## src/rtl/wb_timer.sv

```systemverilog
// Wishbone slave with two 32-bit compare/auto-reload up-counters sharing one
// prescaler; registered single-cycle ack, registered read data, level interrupt.
module wb_timer #(
  parameter int unsigned PRESCALE = 1
) (
  input  logic        clk_i,
  input  logic        rst_i,
  input  logic [31:0] wb_adr_i,
  input  logic [31:0] wb_dat_i,
  output logic [31:0] wb_dat_o,
  input  logic [3:0]  wb_sel_i,
  input  logic        wb_stb_i,
  input  logic        wb_cyc_i,
  input  logic        wb_we_i,
  output logic        wb_ack_o,
  output logic        intr
);

  localparam logic [15:0] PRESCALE_LAST = 16'(PRESCALE - 1);

  logic             ack_q, ack_d;
  logic [31:0]      dat_q, dat_d;
  logic             intr_q, intr_d;
  logic [15:0]      presc_q, presc_d;
  logic [1:0]       en_q, en_d, ar_q, ar_d, ie_q, ie_d, match_q, match_d;
  logic [1:0][31:0] cmp_q, cmp_d, cnt_q, cnt_d;

  logic        req, wr_en, tick;
  logic [1:0]  hit;
  logic [2:0]  reg_sel;
  logic [31:0] rdata;
  logic        unused_adr;

  function automatic logic [31:0] byte_merge(input logic [31:0] cur,
                                             input logic [31:0] wdat,
                                             input logic [3:0]  sel);
    logic [31:0] res;
    res = cur;
    for (int b = 0; b < 4; b++)
      if (sel[b]) res[8*b +: 8] = wdat[8*b +: 8];
    return res;
  endfunction

  // A request is only accepted while no ack is outstanding, so acks are one-cycle pulses.
  assign req        = wb_cyc_i & wb_stb_i & ~ack_q;
  assign wr_en      = req & wb_we_i;
  assign reg_sel    = wb_adr_i[4:2];
  assign unused_adr = ^{wb_adr_i[31:5], wb_adr_i[1:0]};
  assign tick       = (presc_q == PRESCALE_LAST);

  generate
    for (genvar gi = 0; gi < 2; gi++) begin : g_hit
      assign hit[gi] = tick & en_q[gi] & (cnt_q[gi] == cmp_q[gi]);
    end
  endgenerate

  always_comb begin
    en_d    = en_q;
    ar_d    = ar_q;
    ie_d    = ie_q;
    match_d = match_q;
    cmp_d   = cmp_q;
    cnt_d   = cnt_q;
    presc_d = 16'd0;
    if (|en_q) presc_d = tick ? 16'd0 : presc_q + 16'd1;

    for (int n = 0; n < 2; n++) begin
      if (tick && en_q[n]) begin
        if (hit[n]) begin
          if (ar_q[n]) cnt_d[n] = 32'd0;
          else         en_d[n]  = 1'b0;
        end else begin
          cnt_d[n] = cnt_q[n] + 32'd1;
        end
      end
      // Bus writes are applied after the count decision so the bus value wins.
      if (wr_en && reg_sel == 3'(3*n) && wb_sel_i[0]) begin
        en_d[n]    = wb_dat_i[0];
        ar_d[n]    = wb_dat_i[1];
        ie_d[n]    = wb_dat_i[2];
        match_d[n] = 1'b0;
        if (wb_dat_i[3]) cnt_d[n] = 32'd0;
      end
      if (wr_en && reg_sel == 3'(3*n + 1)) cmp_d[n] = byte_merge(cmp_q[n], wb_dat_i, wb_sel_i);
      if (wr_en && reg_sel == 3'(3*n + 2)) cnt_d[n] = byte_merge(cnt_q[n], wb_dat_i, wb_sel_i);
      if (hit[n]) match_d[n] = 1'b1;
    end
  end

  always_comb begin
    rdata = 32'd0;
    case (reg_sel)
      3'd0:    rdata = {28'd0, match_q[0], ie_q[0], ar_q[0], en_q[0]};
      3'd1:    rdata = cmp_q[0];
      3'd2:    rdata = cnt_q[0];
      3'd3:    rdata = {28'd0, match_q[1], ie_q[1], ar_q[1], en_q[1]};
      3'd4:    rdata = cmp_q[1];
      3'd5:    rdata = cnt_q[1];
      default: rdata = 32'd0;
    endcase
    ack_d  = req;
    dat_d  = (req && !wb_we_i) ? rdata : 32'd0;
    intr_d = |(match_q & ie_q);
  end

  always_ff @(posedge clk_i or negedge rst_i) begin
    if (!rst_i) begin
      ack_q   <= 1'b0;
      dat_q   <= 32'd0;
      intr_q  <= 1'b0;
      presc_q <= 16'd0;
      en_q    <= 2'd0;
      ar_q    <= 2'd0;
      ie_q    <= 2'd0;
      match_q <= 2'd0;
      cmp_q   <= '0;
      cnt_q   <= '0;
    end else begin
      ack_q   <= ack_d;
      dat_q   <= dat_d;
      intr_q  <= intr_d;
      presc_q <= presc_d;
      en_q    <= en_d;
      ar_q    <= ar_d;
      ie_q    <= ie_d;
      match_q <= match_d;
      cmp_q   <= cmp_d;
      cnt_q   <= cnt_d;
    end
  end

  assign wb_ack_o = ack_q;
  assign wb_dat_o = dat_q;
  assign intr     = intr_q;

endmodule

```

## config.mk

```make
export PLATFORM = ihp-sg13g2
export DESIGN_NAME = wb_timer
export DESIGN_NICKNAME = d
export VERILOG_FILES = /design/src/rtl/wb_timer.sv
export SDC_FILE = /design/constraint.sdc
export NUM_CORES = 1
export LEC_CHECK = 0
export BUFFER_PORTS_ARGS = -buffer_cell sg13g2_buf_2
export CAP_MARGIN = 10
export CORE_AREA = 20 20 242 179
export CTS_CLUSTER_DIAMETER = 120
export DETAILED_ROUTE_END_ITERATION = 8
export DIE_AREA = 0 0 262 199
export GPL_TIMING_DRIVEN = 0
export MAX_ROUTING_LAYER = Metal4
export PLACE_DENSITY = 0.81
export SLEW_MARGIN = 25
export SYNTH_ARGS = -nofsm -noshare
export SYNTH_HDL_FRONTEND = slang
export SYNTH_SLANG_ARGS = --single-unit
```

## constraint.sdc

```tcl
create_clock -name clk_i -period 2.2 [get_ports clk_i]
set_input_delay 0.44 -clock clk_i [delete_from_list [all_inputs] [get_ports clk_i]]
set_output_delay 0.44 -clock clk_i [all_outputs]
set_load 0.03 [all_outputs]
```

==> summary.md, run 1 <==
| Metric | Value |
|---|---|
| Status | `finished, violations left` |
| Syn Inst Count | `1253` |
| Hold Path End | `wb_ack_o` |
| Min Tclk post-route | `2.15 ns` |
| Synthesized flop and latch total | `186` |
| Worst Hold Class | `input port to register` |
| GRT Overall Usage | `19.4%` |
| Unique masters post-synth | `33` |
| Worst-skew pair later-pin latency | `0.38 ns` |
| Vias after detailed routing | `about 11000` |
| Final Non-Filler Cells | `1483` |
| First-pass GRT wire length | `between 80 and 90 mm` |
| Gr ovfl total | `0` |
| Area contributors post-synth | `dfrbpq_1 45%, mux2_1 7.1%, xor2_1 5.3%` |
| Internal power | `about 0.0079 W` |
| Crit end category | `register` |
| Switching part of the total | `about 22%` |
| Placed Instances | `1419` |
| Initial core utilization | `roughly 59%` |
| Die Ht | `slightly below 200 um` |
| H-Tree Depth | `5` |
| Area leader, netlist | `dfrbpq_1` |
| CP Class | `input port to register` |
| Multi-input gate area | `9670 um2` |
| # nets final | `1552` |
| Clock Skews | `approximately 0.0068 ns` |
| Hold Path Depth | `3` |
| Clk root buf | `buf_8` |
| Die footprint | `52100 um2` |
| Fin. max-slew vios | `0` |
| Worst EP required | `2.40 ns` |
| Reg-to-Reg End | `cnt_q[62]` |
| Synth Warn # | `1` |
| Syn-to-layout area delta | `14.7%` |
| Tap cells | `0` |
| Register area share after synthesis | `44.8%` |
| Worst r2r src | `cnt_q[38]` |
| Synthesized cell area | `20400 um2` |
| Clock slew at reported path FFs | `0.03 ns` |
| Largest net degree at the start of global routing | `17` |
| Sequential share of power | `about half` |
| Post-CTS Hold Buffers | `0` |
| Avg Inst Size Synth | `roughly 16 um2` |
| Fillcell total | `roughly 1600` |
| Row cnt | `41` |
| Headroom to the max-slew limit | `81.1%` |
| # port buffers | `71` |
| PnR Total Power | `around 0.01 W` |
| Diode count | `0` |
| Fraction of layout cells with a size suffix above 1 | `14.7%` |
| ANT nets after route | `0` |
| Clock sinks | `around 190` |
| Synth cell count leaders | `186 x dfrbpq_1, 96 x nand3_1, 82 x a22oi_1` |
| DR DRC count | `0` |
| CTS Buffer Depth | `3` |
| WL per Instance | `37.7 um` |
| Initial antenna violation count | `0` |
| Static Leakage | `850 nW` |
| Top Ports | `107` |
| Worst Max-Slew Pin Slew | `approximately 0.47 ns` |
| Clock group share of total power | `about a third` |
| Comb pwr share | `16.2%` |
| Number of max-cap violations | `0` |
| Reg2reg path depth | `12` |
| Endpoints failing setup | `0` |
| Worst VDD drop | `between 0.005 and 0.006 V` |
| Largest fanout on the critical path | `8` |
| RSZ-0062 raised after global routing | `no` |
| CTS Buf Count | `49` |
| Cell with the most instances after synthesis | `dfrbpq_1` |
| Slowest cell on crit path | `buf_1` |
| TritonCTS clock tree | `built` |
| Final Hold Fails | `0` |
| Post-DP HPWL | `~44 mm` |
| Total length of routed wires | `55.9 mm` |
| Via density | `7.51` |
| Register area | `~9000 um2` |
| Critical Path Max Stage Delay | `0.25 ns` |
| DRT Pass-1 Iters | `5` |
| Fin crit share | `97.8%` |
| Ordered cell list for the critical path | `buf_2, buf_2, buf_1, inv_1, nor3_2, buf_1, buf_1, buf_1, buf_1, a22oi_1, a21oi_1` |
| Crit path arrival time | `2.35 ns` |
| Violated checks | `fanout limit` |
| Die X-Extent | `262 um` |
| Max-fanout violation count | `1` |
| Gpl congestion | `between 0.6 and 0.7` |
| Net count after synthesis | `1326` |
| Power per Cell Area | `roughly 440 nW/um2` |
| Prevailing post-synth register cell | `dfrbpq_1` |
| Core area | `around 34000 um2` |
| Synth top area share | `44.8%` |
| Worst Setup Start Kind | `input port` |
| Max Clk Rate | `465 MHz` |
| Cell mode on critical path | `buf_1` |
| Sw power | `0.00228 W` |
| Hold_sp | `wb_stb_i` |
| Drt initial violations | `1164` |
| Vias in the first global route | `10800` |
| Internal reg-to-reg setup slack | `0.06 ns` |
worst max-delay path by stage:
stage                         endpoint  slack [ns]  depth (start not counted)        start
after floorplan              cnt_q[50]        0.55                         12  wb_adr_i[3]
after global placement    wb_dat_o[19]       -0.80                          1        rst_i
after detailed placement  wb_dat_o[11]       -0.26                         11  wb_adr_i[4]
after CTS                    cnt_q[42]        0.02                         13    cnt_q[32]
after global routing         cnt_q[62]       0.009                         11    cnt_q[51]
final                     wb_dat_o[11]        0.05                         11  wb_adr_i[4]
power by group through the flow:
| stage | clock (W) | combinational (W) | sequential [W] |
|---|---|---|---|
| global route | 0.00338 | 0.00174 | 0.00530 |
| floorplan | 0 | 0.00103 | 0.00525 |
| global placement | 0 | 0.00146 | 0.00532 |
| detailed placement | 0 | 0.00154 | 0.00531 |
| CTS | 0.00324 | 0.00157 | 0.00527 |
| finish | 0.00325 | 0.00165 | 0.00528 |
kinds of logic after synthesis:
logic type | after synthesis | synth area share [%]
AO/OA/AOI/OAI | 246 | 12.4
XOR/XNOR | 79 | 5.63
AND/OR/NAND/NOR | 470 | 22.0
flip-flops | 186 | 44.8
multiplexers | 81 | 7.32
buffers and inverters | 191 | 7.93
flip-flops by register name (all words and copies together), names as in the netlist:
name	cells
ar_q	2
cmp_q	64
cnt_q	64
en_q	2
ie_q	2
intr	1
match_q	2
presc_q	16
wb_ack_o	1
wb_dat_o	32
critical path: cells and delay by family:
family,cells,cell delay [ns]
buf+inv,8,1.32
compound gates,2,0.33
simple gates,1,0.23
through the flow:
stage	hold WS [ns]	area [um2]	worst slack, ns	utilization, %	setup TNS, ns
global placement	0.289	21000	-0.797	61.1	-137.92
CTS	0.231	23300	0.0166	67.7	0
finish	0.260	23300	0.0478	67.9	0
detailed placement	0.303	21700	-0.263	63.1	-7.38
floorplan	0.278	20400	0.550	-	0
global route	0.247	23300	0.00948	67.9	0
final cells by class:
class / instances / share of cell area, %
Clock inverter: 6 / 0.140
Multi-Input combinational cell: 876 / 41.4
Buffer: 142 / 5.77
Clock buffer: 49 / 6.44
Sequential cell: 186 / 39.0
Timing Repair Buffer: 175 / 6.04
Inverter: 49 / 1.14
per-layer routing:
layer   part of all wire [%]  up-vias  global-route usage [%]  wire length (um)
Metal4                   9.1        0                   0.498              5110
Metal3                    50      887                    25.1             28100
Metal5                     0        -                       -                 0
Metal2                    41     5191                    30.8             22700
Metal1                     -     5056                       -                 -
repair_timing:
| action | CTS | global route |
|---|---|---|
| hold endpoints to repair | 0 | 0 |
| pin swaps | 3 | 6 |
| endpoints found under the setup margin | 23 | 36 |
| setup buffers | 4 | 5 |
| gates resized for setup | 1 | 8 |
cells in the final DEF (no fill, tap or decap), types with 3 or more instances in the layout:
master	count
buf_8	38
buf_1	162
and3_1	10
o21ai_1	79
nand4_1	40
nor2_1	64
nor3_1	20
nand3b_1	21
inv_1	55
nor3_2	5
and2_1	32
nand2b_1	19
a22oi_1	82
xor2_1	74
a21o_1	15
nand2_2	3
or2_1	4
a21oi_1	54
nor4_1	28
or3_1	16
and4_1	14
nor2b_1	13
nand2_1	72
mux2_1	80
buf_4	19
xnor2_1	5
a221oi_1	15
nor4_2	3
nand3_1	96
dfrbpq_1	186
buf_16	16
buf_2	131
or4_1	8
Power figures use the tool's default switching activity.
==> run 2, diff against run 1 <==
--- a/config.mk
+++ b/config.mk
@@ -14,6 +14,7 @@
 export GPL_TIMING_DRIVEN = 0
 export MAX_ROUTING_LAYER = Metal4
 export PLACE_DENSITY = 0.81
+export SETUP_SLACK_MARGIN = 0.5
 export SLEW_MARGIN = 25
 export SYNTH_ARGS = -nofsm -noshare
 export SYNTH_HDL_FRONTEND = slang
==> run 2 against run 1 <==
The run still ends with fanout limit unresolved; routed wire length is 6.3% higher; sequential share of layout area is 2.8 points lower; worst setup slack better by 0.097 ns; clock skew is 0.00065 ns lower; via count is 3.7% higher; clock-buffer cell count stayed put; sequential power hardly changed; first-iteration DRC count is 6.4% higher; largest power group unchanged; worst hold slack better by 0.0067 ns; critical path type is now register to register; die area stayed put; utilization is 5.4 points higher; critical path depth is 3 higher.
==> summary.md, run 2 (same netlist as run 1, synthesis figures left out) <==
| Metric | Value |
|---|---|
| DRT Pass-1 Iters | `5` |
| Critical path origin | `cnt_q[38]` |
| Placed Instances | `between 1000 and 1500` |
| Most frequent cells in the layout | `178 x dfrbpq_1, 149 x buf_1, 141 x buf_2` |
| First-pass GRT wire length | `84.6 mm` |
| Commonest non-fill, non-tap cell in the layout | `dfrbpq_1` |
| CP Class | `register to register` |
| Worst r2r src | `cnt_q[38]` |
| Via density | `7.51` |
| Vias after detailed routing | `11500` |
| TritonCTS clock tree | `built` |
| Worst VDD drop | `0.00634 V` |
| Gpl congestion | `between 0.6 and 0.7` |
| Worst-skew pair later-pin latency | `0.38 ns` |
| Metal3 Resource Use GR | `25.6%` |
| Tap cells | `0` |
| Internal power | `about 0.008 W` |
| Power per Cell Area | `412 nW/um2` |
| Clk root buf | `buf_8` |
| Fillcell total | `1391` |
| # port buffers | `71` |
| Min Tclk post-route | `2.05 ns` |
| RSZ-0062 raised after global routing | `yes` |
| H-Tree Depth | `5` |
| Worst Max-Slew Pin Slew | `0.333 ns` |
| Max-fanout violation count | `1` |
| GRT busiest layer | `Metal2` |
| GRT Metal2 Usage | `31.8%` |
| Core area | `34400 um2` |
| Worst Hold Class | `input port to register` |
| Die Ht | `199 um` |
| Slowest cell on crit path | `nor4_2` |
| PnR Total Power | `0.0104 W` |
| Die X-Extent | `between 200 and 300 um` |
| GRT Overall Usage | `20.0%` |
| Crit end category | `register` |
| Crit path arrival time | `2.29 ns` |
| Total length of routed wires | `59.4 mm` |
| CTS Buf Count | `49` |
| Clock group share of total power | `31.4%` |
| Violated checks | `fanout limit` |
| Top Ports | `107` |
| Initial core utilization | `59.2%` |
| Initial antenna violation count | `0` |
| CTS Buffer Depth | `3` |
| Fin crit share | `between 90 and 100%` |
| Diode count | `0` |
| Design area | `approximately 25000 um2` |
| Number of max-cap violations | `0` |
| Comb pwr share | `17.6%` |
| GR Layer Usage Metal4 | `less than 1%` |
| Sw power | `0.00237 W` |
| Critical Path Max Stage Delay | `about 0.34 ns` |
| Final Non-Filler Cells | `about 1500` |
| Max Clk Rate | `487 MHz` |
| Post-CTS Hold Buffers | `0` |
| Drt initial violations | `about 1200` |
| Register area | `9130 um2` |
| Gr ovfl total | `0` |
| Die footprint | `52100 um2` |
| Clock sinks | `186` |
| Multi-input gate area | `around 10000 um2` |
| Syn-to-layout area delta | `23.9%` |
| Sequential share of power | `51.0%` |
| Clock slew at reported path FFs | `roughly 0.03 ns` |
| Ordered cell list for the critical path | `buf_8, xor2_1, nor4_2, nand4_1, buf_1, buf_2, nor3_2, buf_2, a21oi_2, buf_8, buf_16, buf_16, nand3_1, nand3_1` |
| Largest net degree at the start of global routing | `17` |
| WL per Instance | `approximately 39 um` |
| Largest fanout on the critical path | `2` |
| # nets final | `1605` |
| Worst Setup Start Kind | `register` |
| Final Hold Fails | `0` |
| Row cnt | `41` |
| Endpoints failing setup | `0` |
| Hold_sp | `wb_stb_i` |
| Post-DP HPWL | `roughly 44 mm` |
| Status | `finished, violations left` |
| Static Leakage | `792 nW` |
| Worst EP required | `roughly 2.4 ns` |
| Fraction of layout cells with a size suffix above 1 | `22.0%` |
| Fin. max-slew vios | `0` |
| Final core utilization | `around 73%` |
| ANT nets after route | `0` |
| Internal reg-to-reg setup slack | `0.15 ns` |
| DR DRC count | `0` |
| Switching part of the total | `22.9%` |
| Clock Skews | `0.00615 ns` |
| Placed Area | `21700 um2` |
| Vias in the first global route | `11100` |
| Headroom to the max-slew limit | `86.7%` |
## run 2: power groups by stage
stage | Sequential [W] | Clock [W] | Combinational (W)
floorplan | 0.00525 | 0 | 0.00103
global placement | 0.00532 | 0 | 0.00146
detailed placement | 0.00531 | 0 | 0.00154
CTS | 0.00527 | 0.00324 | 0.00162
global route | 0.00531 | 0.00339 | 0.00191
finish | 0.00530 | 0.00327 | 0.00183
## run 2: per-layer routing
layer / wire, um / up-vias
Metal3: 28900 / 995
Metal1: - / 5174
Metal2: 24500 / 5374
Metal5: 0 / -
Metal4: 6080 / 0
## run 2: critical path, delay by kind of cell (launching register included)
kind,cells,cell delay (ns)
DFF,1,0.19
AOI/OAI and AO/OA,1,0.09
and+or+nand+nor,5,0.82
xor gates and xnor gates,1,0.17
buffers and inverters,7,0.63
## run 2: repair_timing
item                       in CTS  in global routing
resized for setup             112                 99
pin swaps                      45                 66
setup endpoints to repair      86                 87
setup buffers                  41                 21
## run 2: path summary, 6_finish.rpt
kind	end	cells after the start
worst max-delay path	cnt_q[47]	14
worst min-delay path	wb_ack_o	3
worst max register to register	cnt_q[47]	14
worst min register to register	cmp_q[3]	2
max in group asynchronous	wb_dat_o[22]	5
min in group asynchronous	wb_dat_o[15]	2
## run 2: final cells by class
class                      instances  area share (%)
buffer                           142            6.73
multi-input combinational        876            39.6
sequential                       186            36.2
clock inverter                     6           0.130
timing repair buffer             228            10.3
clock buffer                      49            5.96
inverter                          49            1.06
## run 2: per-stage QoR
step | hold slack [ns] | setup TNS (ns) | worst slack (ns)
6_report | 0.267 | 0 | 0.145
5_1_grt | 0.247 | 0 | 0.109
4_1_cts | 0.232 | 0 | 0.273
3_5_place_dp | 0.303 | -7.38 | -0.263
3_3_place_gp | 0.289 | -137.92 | -0.797
2_1_floorplan | 0.278 | 0 | 0.550
==> run 3, diff against run 2 <==
--- a/config.mk
+++ b/config.mk
@@ -5,15 +5,16 @@
 export SDC_FILE = /design/constraint.sdc
 export NUM_CORES = 1
 export LEC_CHECK = 0
+export ABC_AREA = 1
 export BUFFER_PORTS_ARGS = -buffer_cell sg13g2_buf_2
 export CAP_MARGIN = 10
-export CORE_AREA = 20 20 242 179
+export CORE_AREA = 20 20 248 183
 export CTS_CLUSTER_DIAMETER = 120
 export DETAILED_ROUTE_END_ITERATION = 8
-export DIE_AREA = 0 0 262 199
+export DIE_AREA = 0 0 268 203
 export GPL_TIMING_DRIVEN = 0
 export MAX_ROUTING_LAYER = Metal4
-export PLACE_DENSITY = 0.81
+export PLACE_DENSITY = 0.76
 export SETUP_SLACK_MARGIN = 0.5
 export SLEW_MARGIN = 25
 export SYNTH_ARGS = -nofsm -noshare
==> run 3 against run 2 <==
The flow still finishes with violations (fanout limit); global-route usage down 1.6 points; critical path depth up 2; clock skew down 0.00072 ns; first-iteration DRC count down 2.7%; combinational power up 9%; critical path type unchanged.
==> summary.md, run 3 <==
| Metric | Value |
|---|---|
| Status | `finished, violations left` |
| Violated checks | `fanout limit` |
| Internal power | `0.00822 W` |
| Die Ht | `about 200 um` |
| DR DRC count | `0` |
| Largest fanout on the critical path | `4` |
| Comb pwr share | `18.4%` |
| Drt initial violations | `1206` |
| Power per Cell Area | `437 nW/um2` |
| Synth top area share | `46.1%` |
| Vias in the first global route | `11200` |
| Max-fanout violation count | `1` |
| Worst Max-Slew Pin Slew | `0.405 ns` |
| Clock Skews | `0.00543 ns` |
| Post-DP HPWL | `43.7 mm` |
| Via density | `6.99` |
| Initial core utilization | `54.7%` |
| Sequential share of power | `between 50 and 60%` |
| PnR Total Power | `0.0108 W` |
| Fin. max-slew vios | `0` |
| Die footprint | `between 50000 and 60000 um2` |
| Clock group share of total power | `between 30% and 40%` |
| Initial antenna violation count | `0` |
| Unique masters post-synth | `34` |
| Worst VDD drop | `slightly below 0.02 V` |
| # nets final | `1834` |
| Reg2reg path depth | `16` |
| Post-CTS Hold Buffers | `0` |
| Synthesized flop and latch total | `186` |
| Worst hold slack | `0.252 ns` |
| Synth Warn # | `1` |
| Endpoints failing setup | `0` |
| Area contributors post-synth | `dfrbpq_1 46%, nand2_1 8.2%, a22oi_1 7.0%` |
| Area leader, netlist | `dfrbpq_1` |
| Fin crit share | `a little over four fifths` |
| TritonCTS clock tree | `built` |
| Die X-Extent | `268 um` |
| H-Tree Depth | `5` |
| First-pass GRT wire length | `83.2 mm` |
| DRT Pass-1 Iters | `5` |
| Worst Setup Start Kind | `register` |
| Headroom to the max-slew limit | `83.8%` |
| Fraction of layout cells with a size suffix above 1 | `22.0%` |
| Setup WS pre-CTS | `-0.409 ns` |
| Row cnt | `42` |
| Prevailing post-synth register cell | `dfrbpq_1` |
| Clock slew at reported path FFs | `approximately 0.030 ns` |
| CTS Buf Count | `49` |
| Commonest non-fill, non-tap cell in the layout | `buf_1` |
| Register area share after synthesis | `between 40 and 50%` |
| WL per Instance | `34.2 um` |
| Switching part of the total | `24.1%` |
| Tap cells | `0` |
| Gpl congestion | `0.668` |
| Sw power | `approximately 0.0026 W` |
| Crit path arrival time | `roughly 2.1 ns` |
| Gr ovfl total | `0` |
| Post-Route Setup TNS | `0 ns` |
| Diode count | `0` |
| Static Leakage | `roughly 900 nW` |
| RSZ-0062 raised after global routing | `yes` |
| Min Tclk post-route | `1.85 ns` |
| ANT nets after route | `0` |
| Total length of routed wires | `a little over 60 mm` |
| Worst EP required | `2.44 ns` |
| Core area | `36100 um2` |
| Syn-to-layout area delta | `25.6%` |
| Avg Inst Size Synth | `around 14 um2` |
| Crit end category | `register` |
| Max Clk Rate | `~540 MHz` |
| Most frequent cells in the layout | `211 x buf_1, 183 x nand2_1, 160 x dfrbpq_1` |
| Final Hold Fails | `0` |
| GRT Overall Usage | `18.4%` |
| Largest net degree at the start of global routing | `17` |
| Top Ports | `107` |
| Worst-skew pair later-pin latency | `0.37 ns` |
| Clk root buf | `buf_8` |
| Hold Path Depth | `3` |
| Final WS setup | `0.346 ns` |
| CP Class | `register to register` |
| Clock sinks | `186` |
| Synthesized cell area | `just under 20000 um2` |
| Net count after synthesis | `1498` |
| CTS Buffer Depth | `3` |
| # port buffers | `72` |
| Syn Inst Count | `1425` |
| Synth cell count leaders | `223 x nand2_1, 186 x dfrbpq_1, 172 x inv_1` |
| Vias after detailed routing | `12300` |
| Worst Hold Class | `input port to register` |
| Number of max-cap violations | `0` |
| Cell with the most instances after synthesis | `nand2_1` |
-- run 3: changes by cell type after synthesis, moves of 45 or more --
cell,change
mux2_1,-80
xor2_1,-63
a22oi_1,+45
buf_2,-45
nor2_1,+84
nand2_1,+151
inv_1,+123
o21ai_1,+64
-- run 3: layer usage --
metal | wire length, um | track usage [%] | vias to the layer above
Metal1 | - | - | 5597
Metal2 | 25000 | 29.1 | 5751
Metal3 | 29200 | 24.1 | 985
Metal4 | 6200 | 0.451 | 0
Metal5 | 0 | - | -
-- run 3: cell families (layout without fill, tap and decap cells) --
group | Yosys count | count (layout) | share of synthesized area (%)
buf+inv | 259 | 599 | 8.63
xor+xnor | 50 | 50 | 3.67
compound gates | 374 | 374 | 18.7
flops | 186 | 186 | 46.1
simple gates | 556 | 556 | 22.9
-- run 3: per-stage QoR --
stage	instance area, um2	utilization [%]	std cells
final	24800	68.7	1765
after global routing	24800	68.7	1765
after CTS	23400	64.8	1686
after detailed placement	21000	58.1	1576
after global placement	20400	56.5	1497
after floorplan	19800	-	1425
-- run 3: final timing paths --
| check | start | endpoint | slack (ns) |
|---|---|---|---|
| worst max register to register | presc_q[3] | cnt_q[48] | 0.35 |
| max in group asynchronous | rst_i | wb_dat_o[5] | 0.63 |
| worst min-delay path | wb_stb_i | wb_ack_o | 0.25 |
| worst min register to register | wb_ack_o | wb_ack_o | 0.28 |
| min in group asynchronous | rst_i | cmp_q[6] | 0.72 |
| worst max-delay path | presc_q[3] | cnt_q[48] | 0.35 |
-- run 3: power by group through the flow --
stage	Combinational [W]	Sequential, W	Clock [W]
2_1_floorplan	0.00106	0.00542	0
3_3_place_gp	0.00143	0.00557	0
3_5_place_dp	0.00152	0.00556	0
4_1_cts	0.00166	0.00553	0.00324
5_1_grt	0.00212	0.00559	0.00338
6_report	0.00200	0.00557	0.00326
-- run 3: layout make-up --
class | instances | area, um2
Timing Repair Buffer | 285 | 2730
Clock inverter | 6 | 32.7
Sequential cell | 186 | 9160
Multi-Input combinational cell | 980 | 9350
Inverter | 177 | 1060
Clock buffer | 49 | 1500
Fill cell | 1628 | 11300
Buffer | 82 | 982
-- run 3: worst max-delay path: stages, from the launching register on --
cell	delay, ns
dfrbpq_1	0.20
nor2_2	0.07
nand3_1	0.10
nor2_2	0.08
nand2_2	0.09
nor2b_2	0.12
buf_1	0.11
buf_1	0.08
buf_1	0.08
buf_1	0.09
nand2_2	0.09
nor3_2	0.19
buf_1	0.13
nand2_2	0.05
o21ai_1	0.05
nand3_1	0.09
a22oi_1	0.10
-- run 3: repair_timing --
action,in CTS,in global routing
setup buffers,55,79
gates resized for setup,121,140
pin swaps,46,81
setup endpoints to repair,84,114
